$ cat src/rtl/instr_loader_pkg.sv
// Shared constants, FSM state type and reset program image for the instruction loader.
package instr_loader_pkg;

  localparam int unsigned DEPTH  = 16;
  localparam int unsigned ADDR_W = 4;
  localparam int unsigned DATA_W = 8;
  localparam int unsigned CNT_W  = ADDR_W + 1;

  typedef enum logic [1:0] {
    RUN  = 2'd0,
    LOAD = 2'd1,
    DONE = 2'd2
  } state_t;

  // Reset image; index 0 is the rightmost entry.
  localparam logic [DEPTH-1:0][DATA_W-1:0] DEFAULT_PROGRAM = {
    8'hF0, 8'hDE, 8'hBC, 8'h9A, 8'h78, 8'h56, 8'h34, 8'h12,
    8'hEF, 8'hCD, 8'hAB, 8'h89, 8'h67, 8'h45, 8'h23, 8'h01
  };

endpackage

$ cat src/rtl/instr_ram.sv
// 16x8 instruction store: reset image, synchronous write, combinational read.
module instr_ram
  import instr_loader_pkg::*;
(
  input  logic              clk,
  input  logic              rst,
  input  logic              we,
  input  logic [ADDR_W-1:0] waddr,
  input  logic [DATA_W-1:0] wdata,
  input  logic [ADDR_W-1:0] raddr,
  output logic [DATA_W-1:0] rdata
);

  logic [DEPTH-1:0][DATA_W-1:0] mem;

  // Storage array; reset restores the default program.
  always_ff @(posedge clk or posedge rst) begin
    if (rst) begin
      mem <= DEFAULT_PROGRAM;
    end else if (we) begin
      mem[waddr] <= wdata;
    end
  end

  assign rdata = mem[raddr];

endmodule

$ cat src/rtl/instr_loader.sv
// Writable instruction store with a byte-load front end that holds the CPU in reset while loading.
module instr_loader
  import instr_loader_pkg::*;
(
  input  logic              clk,
  input  logic              rst,
  input  logic              load_req,
  input  logic [DATA_W-1:0] byte_in,
  input  logic              byte_valid,
  output logic              byte_ready,
  input  logic [ADDR_W-1:0] fetch_addr,
  output logic [DATA_W-1:0] instruction,
  output logic              cpu_hold,
  output logic              load_done,
  output logic [CNT_W-1:0]  byte_count
);

  state_t            state;
  logic [ADDR_W-1:0] wr_ptr;
  logic              xfer;
  logic              last;

  // byte_ready is a registered copy of (state == LOAD), so no path from byte_valid.
  assign xfer = byte_valid & byte_ready;
  assign last = (wr_ptr == ADDR_W'(DEPTH - 1));

  // Load-control FSM with registered Moore outputs.
  always_ff @(posedge clk or posedge rst) begin
    if (rst) begin
      state      <= RUN;
      wr_ptr     <= '0;
      byte_count <= '0;
      load_done  <= 1'b0;
      byte_ready <= 1'b0;
      cpu_hold   <= 1'b0;
    end else begin
      load_done <= 1'b0;
      case (state)
        RUN: begin
          if (load_req) begin
            state      <= LOAD;
            wr_ptr     <= '0;
            byte_count <= '0;
            byte_ready <= 1'b1;
            cpu_hold   <= 1'b1;
          end
        end
        LOAD: begin
          if (xfer) begin
            byte_count <= byte_count + CNT_W'(1);
            // Pointer saturates at the last entry; a full load always ends here.
            if (!last) begin
              wr_ptr <= wr_ptr + ADDR_W'(1);
            end
          end
          if ((xfer && last) || !load_req) begin
            state      <= DONE;
            byte_ready <= 1'b0;
            load_done  <= 1'b1;
          end
        end
        DONE: begin
          if (!load_req) begin
            state    <= RUN;
            cpu_hold <= 1'b0;
          end
        end
        default: begin
          state      <= RUN;
          byte_ready <= 1'b0;
          cpu_hold   <= 1'b0;
        end
      endcase
    end
  end

  instr_ram u_ram (
    .clk   (clk),
    .rst   (rst),
    .we    (xfer),
    .waddr (wr_ptr),
    .wdata (byte_in),
    .raddr (fetch_addr),
    .rdata (instruction)
  );

endmodule
$ cat config.mk
export PLATFORM = ihp-sg13g2
export DESIGN_NAME = instr_loader
export DESIGN_NICKNAME = d
export VERILOG_FILES = /design/src/rtl/instr_loader_pkg.sv /design/src/rtl/instr_ram.sv /design/src/rtl/instr_loader.sv
export SDC_FILE = /design/constraint.sdc
export NUM_CORES = 1
export LEC_CHECK = 0
export BUFFER_PORTS_ARGS = -buffer_cell sg13g2_buf_2
export CORE_ASPECT_RATIO = 0.5
export CORE_MARGIN = 24
export CORE_UTILIZATION = 61
export CTS_CLUSTER_DIAMETER = 50
export CTS_CLUSTER_SIZE = 8
export DETAILED_ROUTE_END_ITERATION = 6
export GPL_ROUTABILITY_DRIVEN = 0
export PLACE_DENSITY = 0.86
export SLEW_MARGIN = 10
export SYNTH_ARGS = -nofsm -noshare
export SYNTH_HDL_FRONTEND = slang
export SYNTH_SLANG_ARGS = --single-unit
$ cat constraint.sdc
create_clock -name clk -period 6.8 [get_ports clk]
set_clock_uncertainty 0.15 [all_clocks]
set_input_delay 1.36 -clock clk [delete_from_list [all_inputs] [get_ports clk]]
set_output_delay 1.36 -clock clk [all_outputs]
set_load 0.02 [all_outputs]
==> results of run 1 <==
power by group through the flow:
stage | combinational [mW] | sequential (mW) | clock (mW)
finish | 0.269 | 1.41 | 1.01
global route | 0.293 | 1.42 | 1.06
global placement | 0.249 | 1.41 | 0
CTS | 0.268 | 1.41 | 1.01
detailed placement | 0.261 | 1.42 | 0
floorplan | 0.224 | 1.41 | 0
cell type report:
type	instances	area [sq um]	area share
clock inverter	14	76.2	0.00542
timing repair buffer	100	782	0.0556
sequential	142	6960	0.495
clock buffer	49	1500	0.107
inverter	29	158	0.0112
multi-input combinational	352	4590	0.326
worst register-to-register path: cells and delay by family (launching register included):
family / cells / stage delay (ns)
buffers and inverters: 2 / 0.45
multiplexers: 1 / 0.18
AND/OR/NAND/NOR: 2 / 0.63
flip-flops: 1 / 0.21
stage by stage:
| stage | area, sq um | utilization | hold WS (ns) | total power, mW |
|---|---|---|---|---|
| floorplan | 12500 | - | 0.112 | 1.63 |
| global placement | 12500 | 0.630 | 0.121 | 1.66 |
| detailed placement | 12500 | 0.630 | 0.126 | 1.68 |
| CTS | 14100 | 0.710 | 0.134 | 2.69 |
| global route | 14100 | 0.710 | 0.151 | 2.78 |
| finish | 14100 | 0.710 | 0.132 | 2.69 |
logic make-up after synthesis:
family          count (synthesis)  synth area share
simple gates                  150             0.101
mux                            96             0.187
flops                         142             0.559
compound gates                106            0.0806
buf+inv                        89            0.0730
layer usage:
layer	routed length, microns	up-vias	GRT usage
Metal1	-	2359	-
Metal2	11700	2355	0.208
Metal3	10700	166	0.137
Metal4	868	0	0.00167
Metal5	0	-	0
flip-flops by register name (all words and copies together), names as in the netlist:
| register | flops |
|---|---|
| load_done | 1 |
| wr_ptr | 4 |
| byte_count | 5 |
| byte_ready | 1 |
| cpu_hold | 1 |
| u_ram.mem | 128 |
| state | 2 |
layout by cell type (no fill, tap or decap), types with 2 or more instances in the layout:
master | synthesis | layout
sg13g2_nand2b_1 | 14 | 14
sg13g2_nand2_1 | 77 | 77
sg13g2_buf_8 | 6 | 33
sg13g2_nor2b_2 | 4 | 4
sg13g2_or2_1 | 3 | 3
sg13g2_nand4_1 | 8 | 8
sg13g2_buf_2 | 17 | 31
sg13g2_o21ai_1 | 77 | 77
sg13g2_and2_1 | 5 | 5
sg13g2_a221oi_1 | 2 | 2
sg13g2_inv_1 | 29 | 43
sg13g2_dfrbpq_1 | 142 | 142
sg13g2_a21o_1 | 6 | 6
sg13g2_mux2_2 | 2 | 2
sg13g2_nand2_2 | 4 | 4
sg13g2_buf_16 | 3 | 16
sg13g2_buf_1 | 24 | 69
sg13g2_a21oi_1 | 16 | 16
sg13g2_mux4_1 | 29 | 29
sg13g2_nand3_1 | 11 | 11
sg13g2_a22oi_1 | 5 | 5
sg13g2_nand3b_1 | 3 | 3
sg13g2_mux2_1 | 65 | 65
sg13g2_nor2_1 | 14 | 14
sg13g2_nor2b_1 | 3 | 3
final timing paths:
| path | slack, ns | depth (start not counted) | endpoint |
|---|---|---|---|
| max | 2.44 | 8 | instruction[4] |
| min | 0.13 | 2 | u_ram.mem[45] |
| max reg2reg | 5.06 | 5 | u_ram.mem[104] |
| min reg2reg | 0.13 | 2 | u_ram.mem[45] |
| max in group asynchronous | 3.84 | 8 | u_ram.mem[85] |
| min in group asynchronous | 1.20 | 2 | wr_ptr[1] |
==> flow_summary.ini, run 1 <==
[timing]
max_slew.worst_pin.slew_ns = 0.542
finalWorstSetupSlack_ns = 2.44
max_clock_freq_ghz = 0.229
final.min_clock_period_ns = 4.36
finalCritPeriodShare = 0.641
max_fanout_violation_count = 1
unrepaired_setup_endpoints_after_global_routing = no
setup_viol_count_final = 0
final_max_slew_viol_count = 0
hold_viol = 0
timing.max_slew.rel_slack = 0.784
tns_ns = 0

[route]
route.final.wire_length_microns = 23200
total_iterations_of_the_first_detailed_routing_run = 5
detail-route-antenna-nets = 0
wl_per_cell_microns = 33.8
drc_errors = 0
vias_post_dr = 4880
drt_iter0_drc = 253
post_drt_via_cell_ratio = 7.11

[layout]
instances_no_fill = 686
drive_above_1_share = 0.133
antennaDiodeCount = 0
fin_nets = 690
fillerInstances = 775
area_growth_pct = 12.9

[place]
preCtsSetupSlack_ns = 2.47
place.detailed.hpwl_microns = 15700
portBuffers = 31
post-place-cells = 623

[cts]
clockRootBuffer = sg13g2_buf_8
ctsResizeCount = 0
numCtsBuffers = 49
cts-htree-levels = 5
tritoncts_num_sinks = 142
clkSlewWorstSetupHoldPaths_ns = 0.03
worstSkewPairLatency_ns = 0.36
post-cts-setup-buffer-count = 0
tritoncts_clock_tree = done
ctsLongestPathBuffers = 3
cts.hold.buffers_added = 0

[worst_setup_path]
cp_slowest_cell = sg13g2_buf_1
crit_buf_inv = 5
family_of_cells_with_the_greatest_summed_delay_on_the_critical_path = buffers and inverters
reg2reg_launch_point = wr_ptr[0]
crit_top_cell = sg13g2_buf_1
arrival_ns = 2.85
path_cells = buf_2, buf_1, buf_1, buf_1, mux4_1, a22oi_1, nand3_1, buf_2
required_ns = 5.29
cp_slowest_stage_delay_ns = 0.35
worst-path-max-fanout = 8
critical_path.startpoint_type = primary input
worstSetupStartpoint = fetch_addr[0]
timing.critical_path.to_type = primary output
worstSetupPathType = in -> out

[synthesis]
synth_area_leaders = sg13g2_dfrbpq_1 56%, sg13g2_mux2_1 9.5%, sg13g2_mux4_1 8.9%
synth_nets = 599
avgSynthCellArea_sq_um = 21.4
ys.warnings.count = 1
synth.largest_area_cell = sg13g2_dfrbpq_1
ys_seq_elements = 142
synth_top_cell_area_share = 0.559
synth.cells.most_frequent = 142 x sg13g2_dfrbpq_1, 77 x sg13g2_nand2_1, 77 x sg13g2_o21ai_1
post_synth_instance_area_sq_mm = 0.0125
netlist_instances = 583
synth.lib_cells_used.distinct = 30
post-synth-top-count-cell = sg13g2_dfrbpq_1
synth_sequential_area_ratio = 0.559
synth_flop_cell = sg13g2_dfrbpq_1

[run_status]
status = complete, but fails checks
failing_checks = fanout limit

[grt]
grt_pass1_wl_microns = 36400
grt-ovfl-total = 0
maximum_number_of_pins_on_one_net_before_global_route_repair = 17
track_usage = 0.0847
number_of_antenna_violations_at_the_first_check_in_global_routing = 0
grt_pass1_vias = 5033

[power_and_ir_drop]
leakagePower_nw = 482
power_per_cell_area_mw_per_mm2 = 192
power.share.switching = 0.187
p_clk_frac = 0.377
switch_pwr_uw = 504
p_int_mw = 2.19
pwr-share-seq = 0.524
worst_ir_drop_vdd_mv = 3.71
power.share.combinational = 0.100

[die]
core.rowCount = 26
num_tap_cells = 0
chipHeight_microns = 149
starting_utilization_of_the_core_area = 0.628
core_area_sq_mm = 0.0198
overall_die_area_sq_mm = 0.0373
floorplan.die.width_microns = 250
total_i_o_pin_count = 32

[hold_path]
holdCritStartpoint = u_ram.mem[45]
hold_path.class = reg -> reg

[flow_run]
drv.max_cap_violation_count = 0
Note: power is estimated with default switching activity, not from simulation.
==> run 2, diff against run 1 <==
--- a/config.mk
+++ b/config.mk
@@ -8,12 +8,12 @@
 export BUFFER_PORTS_ARGS = -buffer_cell sg13g2_buf_2
 export CORE_ASPECT_RATIO = 0.5
 export CORE_MARGIN = 24
-export CORE_UTILIZATION = 61
+export CORE_UTILIZATION = 55
 export CTS_CLUSTER_DIAMETER = 50
 export CTS_CLUSTER_SIZE = 8
 export DETAILED_ROUTE_END_ITERATION = 6
 export GPL_ROUTABILITY_DRIVEN = 0
-export PLACE_DENSITY = 0.86
+export PLACE_DENSITY = 0.81
 export SLEW_MARGIN = 10
 export SYNTH_ARGS = -nofsm -noshare
 export SYNTH_HDL_FRONTEND = slang
==> constraint.sdc (replaced) <==
create_clock -name clk -period 3.65 [get_ports clk]
set_clock_uncertainty 0.15 [all_clocks]
set_input_delay 0.73 -clock clk [delete_from_list [all_inputs] [get_ports clk]]
set_output_delay 0.73 -clock clk [all_outputs]
set_load 0.02 [all_outputs]
==> run 2 against run 1 <==
The run still ends with fanout limit unresolved. Cell count is 0.15% higher. Register-to-register slack worse by 3.1 ns. Final area hardly changed. Combinational power up 80%. Worst hold slack got worse by 0.00073 ns. Utilization decreased by 6.1 points. Sequential power is 87% higher. Clock power increased by 85%. Routed wire length down 8.0%. Critical path type unchanged. Critical endpoint unchanged. Highest routed layer unchanged.
==> flow_summary.ini, run 2 (same netlist as run 1, synthesis figures left out) <==
[run_status]
status = complete, but fails checks
failing_checks = fanout limit

[grt]
grt_pass1_wl_microns = 34100
grt-ovfl-total = 0
grt_most_used_layer = Metal2
track_usage = 0.0716
use_metal3 = 0.115
maximum_number_of_pins_on_one_net_before_global_route_repair = 17
groute.layer.metal2.usage = 0.179
use_metal4 = 0
number_of_antenna_violations_at_the_first_check_in_global_routing = 0
grt_pass1_vias = 4841

[timing]
timing.max_slew.rel_slack = 0.757
final.min_clock_period_ns = 2.78
max_slew.worst_pin.slew_ns = 0.610
max_fanout_violation_count = 1
final_max_slew_viol_count = 0
tns_ns = 0
unrepaired_setup_endpoints_after_global_routing = no
finalCritPeriodShare = 0.763
hold_viol = 0
setup_viol_count_final = 0
max_clock_freq_ghz = 0.359
hold_ws_ns = 0.131

[power_and_ir_drop]
worst_ir_drop_vdd_mv = 2.95
p_clk_frac = 0.375
total_power_mw = 4.98
power_per_cell_area_mw_per_mm2 = 354
p_int_mw = 4.08
pwr-share-seq = 0.528
leakagePower_nw = 593
power.share.switching = 0.181
switch_pwr_uw = 900
power.share.combinational = 0.097

[layout]
reg_top3 = u_ram.mem x128, byte_count x5, wr_ptr x4
area_growth_pct = 13.0
layout_common_cells = 142 x sg13g2_dfrbpq_1, 77 x sg13g2_nand2_1, 77 x sg13g2_o21ai_1, 69 x sg13g2_buf_1, 65 x sg13g2_mux2_1
registers.top_by_ff_count = u_ram.mem
fin_nets = 691
final_common_cell = sg13g2_dfrbpq_1
antennaDiodeCount = 0
largest_register_ffs = 128
drive_above_1_share = 0.134
utilization = 0.648

[place]
place.detailed.hpwl_microns = 15500
portBuffers = 31

[route]
drt_iter0_drc = 264
wl_per_cell_microns = 31.1
route.final.wire_length_microns = 21400
post_drt_via_cell_ratio = 6.81
drc_errors = 0
detail-route-antenna-nets = 0
total_iterations_of_the_first_detailed_routing_run = 4
vias_post_dr = 4676

[worst_setup_path]
arrival_ns = 1.90
reg2reg_launch_point = byte_ready
worst-path-max-fanout = 8
critical_path.startpoint_type = primary input
worstSetupPathType = in -> out
reg2reg_to = u_ram.mem[111]
timing.reg2reg.worst_path_depth = 5
required_ns = 2.77
timing.critical_path.to_type = primary output
worst-r2r-setup-slack_ns = 1.95

[cts]
ctsResizeCount = 0
worstSkewPairLatency_ns = 0.36
tritoncts_num_sinks = 142
cts-htree-levels = 5
tritoncts_clock_tree = done
clockRootBuffer = sg13g2_buf_8
post-cts-setup-buffer-count = 0
numCtsBuffers = 49
cts.hold.buffers_added = 0
ctsLongestPathBuffers = 3
clkSlewWorstSetupHoldPaths_ns = 0.02

[hold_path]
holdCritStartpoint = u_ram.mem[92]
hold_path.class = reg -> reg
min_delay_worst_endpoint = u_ram.mem[92]
hold_path_depth = 2

[die]
core_area_sq_mm = 0.0217
core.rowCount = 27
total_i_o_pin_count = 32
chipHeight_microns = 154
starting_utilization_of_the_core_area = 0.574
floorplan.die.width_microns = 261
overall_die_area_sq_mm = 0.0403
num_tap_cells = 0

[flow_run]
drv.max_cap_violation_count = 0
-- run 2: cell count changes in the layout (fill, tap and decap cells not counted), sizes merged --
cell,previous run,this run
buf,149,150
-- run 2: power groups by stage --
| stage | clock network, mW | logic [mW] | registers, mW |
|---|---|---|---|
| after floorplan | 0 | 0.416 | 2.62 |
| after global placement | 0 | 0.463 | 2.63 |
| after detailed placement | 0 | 0.479 | 2.64 |
| after CTS | 1.87 | 0.484 | 2.63 |
| after global routing | 1.96 | 0.530 | 2.65 |
| final | 1.87 | 0.484 | 2.63 |
-- run 2: per-stage QoR --
step,std cells,setup slack [ns],instance area [sq um]
after floorplan,583,0.140,12500
after global placement,624,0.899,12500
after detailed placement,624,0.898,12500
after CTS,687,0.875,14100
after global routing,687,0.827,14100
final,687,0.866,14100
-- run 2: worst max-delay path by stage --
stage	cells past startpoint	end	start	slack, ns
after floorplan	1	byte_count[0]	rst	0.14
after global placement	6	instruction[2]	fetch_addr[0]	0.90
after detailed placement	6	instruction[2]	fetch_addr[0]	0.90
after CTS	6	instruction[4]	fetch_addr[0]	0.87
after global routing	7	instruction[1]	fetch_addr[0]	0.83
final	6	instruction[4]	fetch_addr[0]	0.87
-- run 2: worst max-delay path: stages --
cell	delay, ns
sg13g2_buf_2	0.15
sg13g2_buf_1	0.33
sg13g2_mux4_1	0.32
sg13g2_a22oi_1	0.12
sg13g2_nand3_1	0.13
sg13g2_buf_2	0.12
-- run 2: area by class of cell --
cell class,instances,area [sq um]
inverter,29,158
clock inverter,14,76.2
sequential,142,6960
fill,944,7630
multi-input combinational,352,4590
timing repair buffer,101,791
clock buffer,49,1500
-- run 2: metal layers --
| metal | wire length, microns | share of wire | vias to the layer above |
|---|---|---|---|
| Metal1 | - | - | 2356 |
| Metal2 | 11000 | 0.51 | 2214 |
| Metal3 | 9660 | 0.45 | 106 |
| Metal4 | 734 | 0.034 | 0 |
| Metal5 | 0 | 0 | - |
==> run 3, diff against run 2 <==
--- a/config.mk
+++ b/config.mk
@@ -5,6 +5,7 @@
 export SDC_FILE = /design/constraint.sdc
 export NUM_CORES = 1
 export LEC_CHECK = 0
+export ABC_AREA = 1
 export BUFFER_PORTS_ARGS = -buffer_cell sg13g2_buf_2
 export CORE_ASPECT_RATIO = 0.5
 export CORE_MARGIN = 24
==> constraint.sdc (replaced) <==
create_clock -name clk -period 2.23 [get_ports clk]
set_clock_uncertainty 0.15 [all_clocks]
set_input_delay 0.446 -clock clk [delete_from_list [all_inputs] [get_ports clk]]
set_output_delay 0.446 -clock clk [all_outputs]
set_load 0.02 [all_outputs]
==> run 3 against run 2 <==
The run still ends with fanout limit unresolved. Sequential power up 78%. Worst setup slack worse by 0.74 ns. Critical path depth up 5. Synthesized area up 3.1%. Largest power group unchanged. Flip-flop and latch count unchanged. Combinational power up 140%. Synthesized cell count up 40%. Utilization up 2.4 points. Sequential share of layout area down 2.5 points. Routed wire length up 28%. Final area up 5.3%. Critical path type unchanged.
==> flow_summary.ini, run 3 <==
[worst_setup_path]
crit_buf_inv = 4
cp_slowest_cell = sg13g2_buf_1
family_of_cells_with_the_greatest_summed_delay_on_the_critical_path = buffers and inverters
reg2reg_launch_point = byte_ready
crit_top_cell = sg13g2_nand2_1
worstSetupPathType = in -> out
worst-r2r-setup-slack_ns = 0.74
worst-path-max-fanout = 7
arrival_ns = 1.50
worstSetupStartpoint = fetch_addr[0]
path_cells = buf_2, inv_1, buf_1, a21oi_1, nand2_1, nand2_1, nand2_1, nand2_1, nand2_1, nand2_1, buf_2
timing.critical_path.to_type = primary output
cp_slowest_stage_delay_ns = 0.19
critical_path.startpoint_type = primary input
required_ns = 1.63

[run_status]
failing_checks = fanout limit
status = complete, but fails checks

[timing]
unrepaired_setup_endpoints_after_global_routing = no
tns_ns = 0
hold_viol = 0
final_max_slew_viol_count = 0
timing.max_slew.rel_slack = 0.857
max_fanout_violation_count = 1
finalCritPeriodShare = 0.942
setup_viol_count_final = 0
hold_ws_ns = 0.107
max_clock_freq_ghz = 0.476
max_slew.worst_pin.slew_ns = 0.358
final.min_clock_period_ns = 2.10

[synthesis]
post-synth-top-count-cell = sg13g2_nand2_1
synth.cells.most_frequent = 230 x sg13g2_nand2_1, 142 x sg13g2_dfrbpq_1, 137 x sg13g2_o21ai_1
avgSynthCellArea_sq_um = 15.7
synth_sequential_area_ratio = 0.542
synth_flop_cell = sg13g2_dfrbpq_1
synth.largest_area_cell = sg13g2_dfrbpq_1
ys.warnings.count = 1
synth.lib_cells_used.distinct = 26
synth_top_cell_area_share = 0.542
synth_area_leaders = sg13g2_dfrbpq_1 54%, sg13g2_nand2_1 13%, sg13g2_o21ai_1 9.7%
synth_nets = 835
netlist_instances = 819
post_synth_instance_area_sq_mm = 0.0128
ys_seq_elements = 142

[cts]
cts-htree-levels = 5
worstSkewPairLatency_ns = 0.37
ctsLongestPathBuffers = 3
tritoncts_num_sinks = 142
numCtsBuffers = 49
post-cts-setup-buffer-count = 0
ctsResizeCount = 0
clockRootBuffer = sg13g2_buf_8
tritoncts_clock_tree = done
cts.hold.buffers_added = 0
clkSlewWorstSetupHoldPaths_ns = 0.02

[route]
wl_per_cell_microns = 28.4
route.final.wire_length_microns = 27400
drc_errors = 0
metal3_length_microns = 13200
detail-route-antenna-nets = 0
top_routing_layer_in_use = Metal5
metal4_length_microns = 1320
drt_iter0_drc = 565
total_iterations_of_the_first_detailed_routing_run = 5
metal2Wirelength_microns = 12900
post_drt_via_cell_ratio = 6.54
vias_post_dr = 6308

[die]
chipHeight_microns = 156
starting_utilization_of_the_core_area = 0.582
total_i_o_pin_count = 32
floorplan.die.width_microns = 264
num_tap_cells = 0
overall_die_area_sq_mm = 0.0412
core.rowCount = 27
core_area_sq_mm = 0.0220

[layout]
registers.top_by_ff_count = u_ram.mem
antennaDiodeCount = 0
instances_no_fill = 965
largest_register_ffs = 128
fin_nets = 969
layout_common_cells = 230 x sg13g2_nand2_1, 142 x sg13g2_dfrbpq_1, 137 x sg13g2_o21ai_1, 94 x sg13g2_nand3_1, 92 x sg13g2_buf_1
reg_top3 = u_ram.mem x128, byte_count x5, wr_ptr x4
final_common_cell = sg13g2_nand2_1
utilization = 0.672
drive_above_1_share = 0.128
area_growth_pct = 15.5

[grt]
track_usage = 0.0904
number_of_antenna_violations_at_the_first_check_in_global_routing = 0
grt_pass1_wl_microns = 43300
maximum_number_of_pins_on_one_net_before_global_route_repair = 17
grt-ovfl-total = 0
grt_pass1_vias = 6475

[place]
place.detailed.hpwl_microns = 19700
post-place-cells = 902
portBuffers = 31

[hold_path]
holdCritStartpoint = byte_in[5]
hold_path.class = in -> reg

[power_and_ir_drop]
total_power_mw = 8.92
worst_ir_drop_vdd_mv = 12.2
power_per_cell_area_mw_per_mm2 = 602
leakagePower_nw = 565

[flow_run]
drv.max_cap_violation_count = 0
## run 3: final cells by class
type	count	area [sq um]
Clock inverter	14	76.2
Sequential cell	142	6960
Clock buffer	49	1500
Inverter	43	247
Multi-Input combinational cell	584	4980
Fill cell	982	7230
Timing Repair Buffer	133	1060
## run 3: cell families (layout without fill, tap and decap cells)
group                  after synthesis  after routing  synth area share
AND/OR/NAND/NOR                    431            431             0.278
AO/OA/AOI/OAI                      151            151             0.107
flip-flops                         142            142             0.542
buffers and inverters               93            239            0.0703
XOR/XNOR                             2              2           0.00226
## run 3: metal layers
metal | GRT usage | vias up
Metal3 | 0.155 | 239
Metal5 | 0 | -
Metal4 | 0.000537 | 4
Metal2 | 0.213 | 2986
Metal1 | - | 3079
## run 3: final timing paths
kind | cells after the start | endpoint
setup / recovery | 11 | instruction[3]
hold / removal | 2 | u_ram.mem[77]
setup reg to reg | 6 | u_ram.mem[66]
hold reg to reg | 2 | u_ram.mem[102]
max in group asynchronous | 5 | u_ram.mem[64]
min in group asynchronous | 3 | u_ram.mem[106]
## run 3: metrics by stage
| stage | worst slack [ns] | area [sq um] |
|---|---|---|
| floorplan | 0.189 | 12800 |
| global placement | 0.180 | 13200 |
| detailed placement | 0.186 | 13200 |
| CTS | 0.154 | 14800 |
| global route | 0.00389 | 14800 |
| finish | 0.129 | 14800 |
## run 3: power by group
group / total (mW) / internal, mW / switching [mW]
clock: 3.08 / 2.14 / 0.939
sequential: 4.68 / 4.40 / 0.278
combinational: 1.16 / 0.460 / 0.700
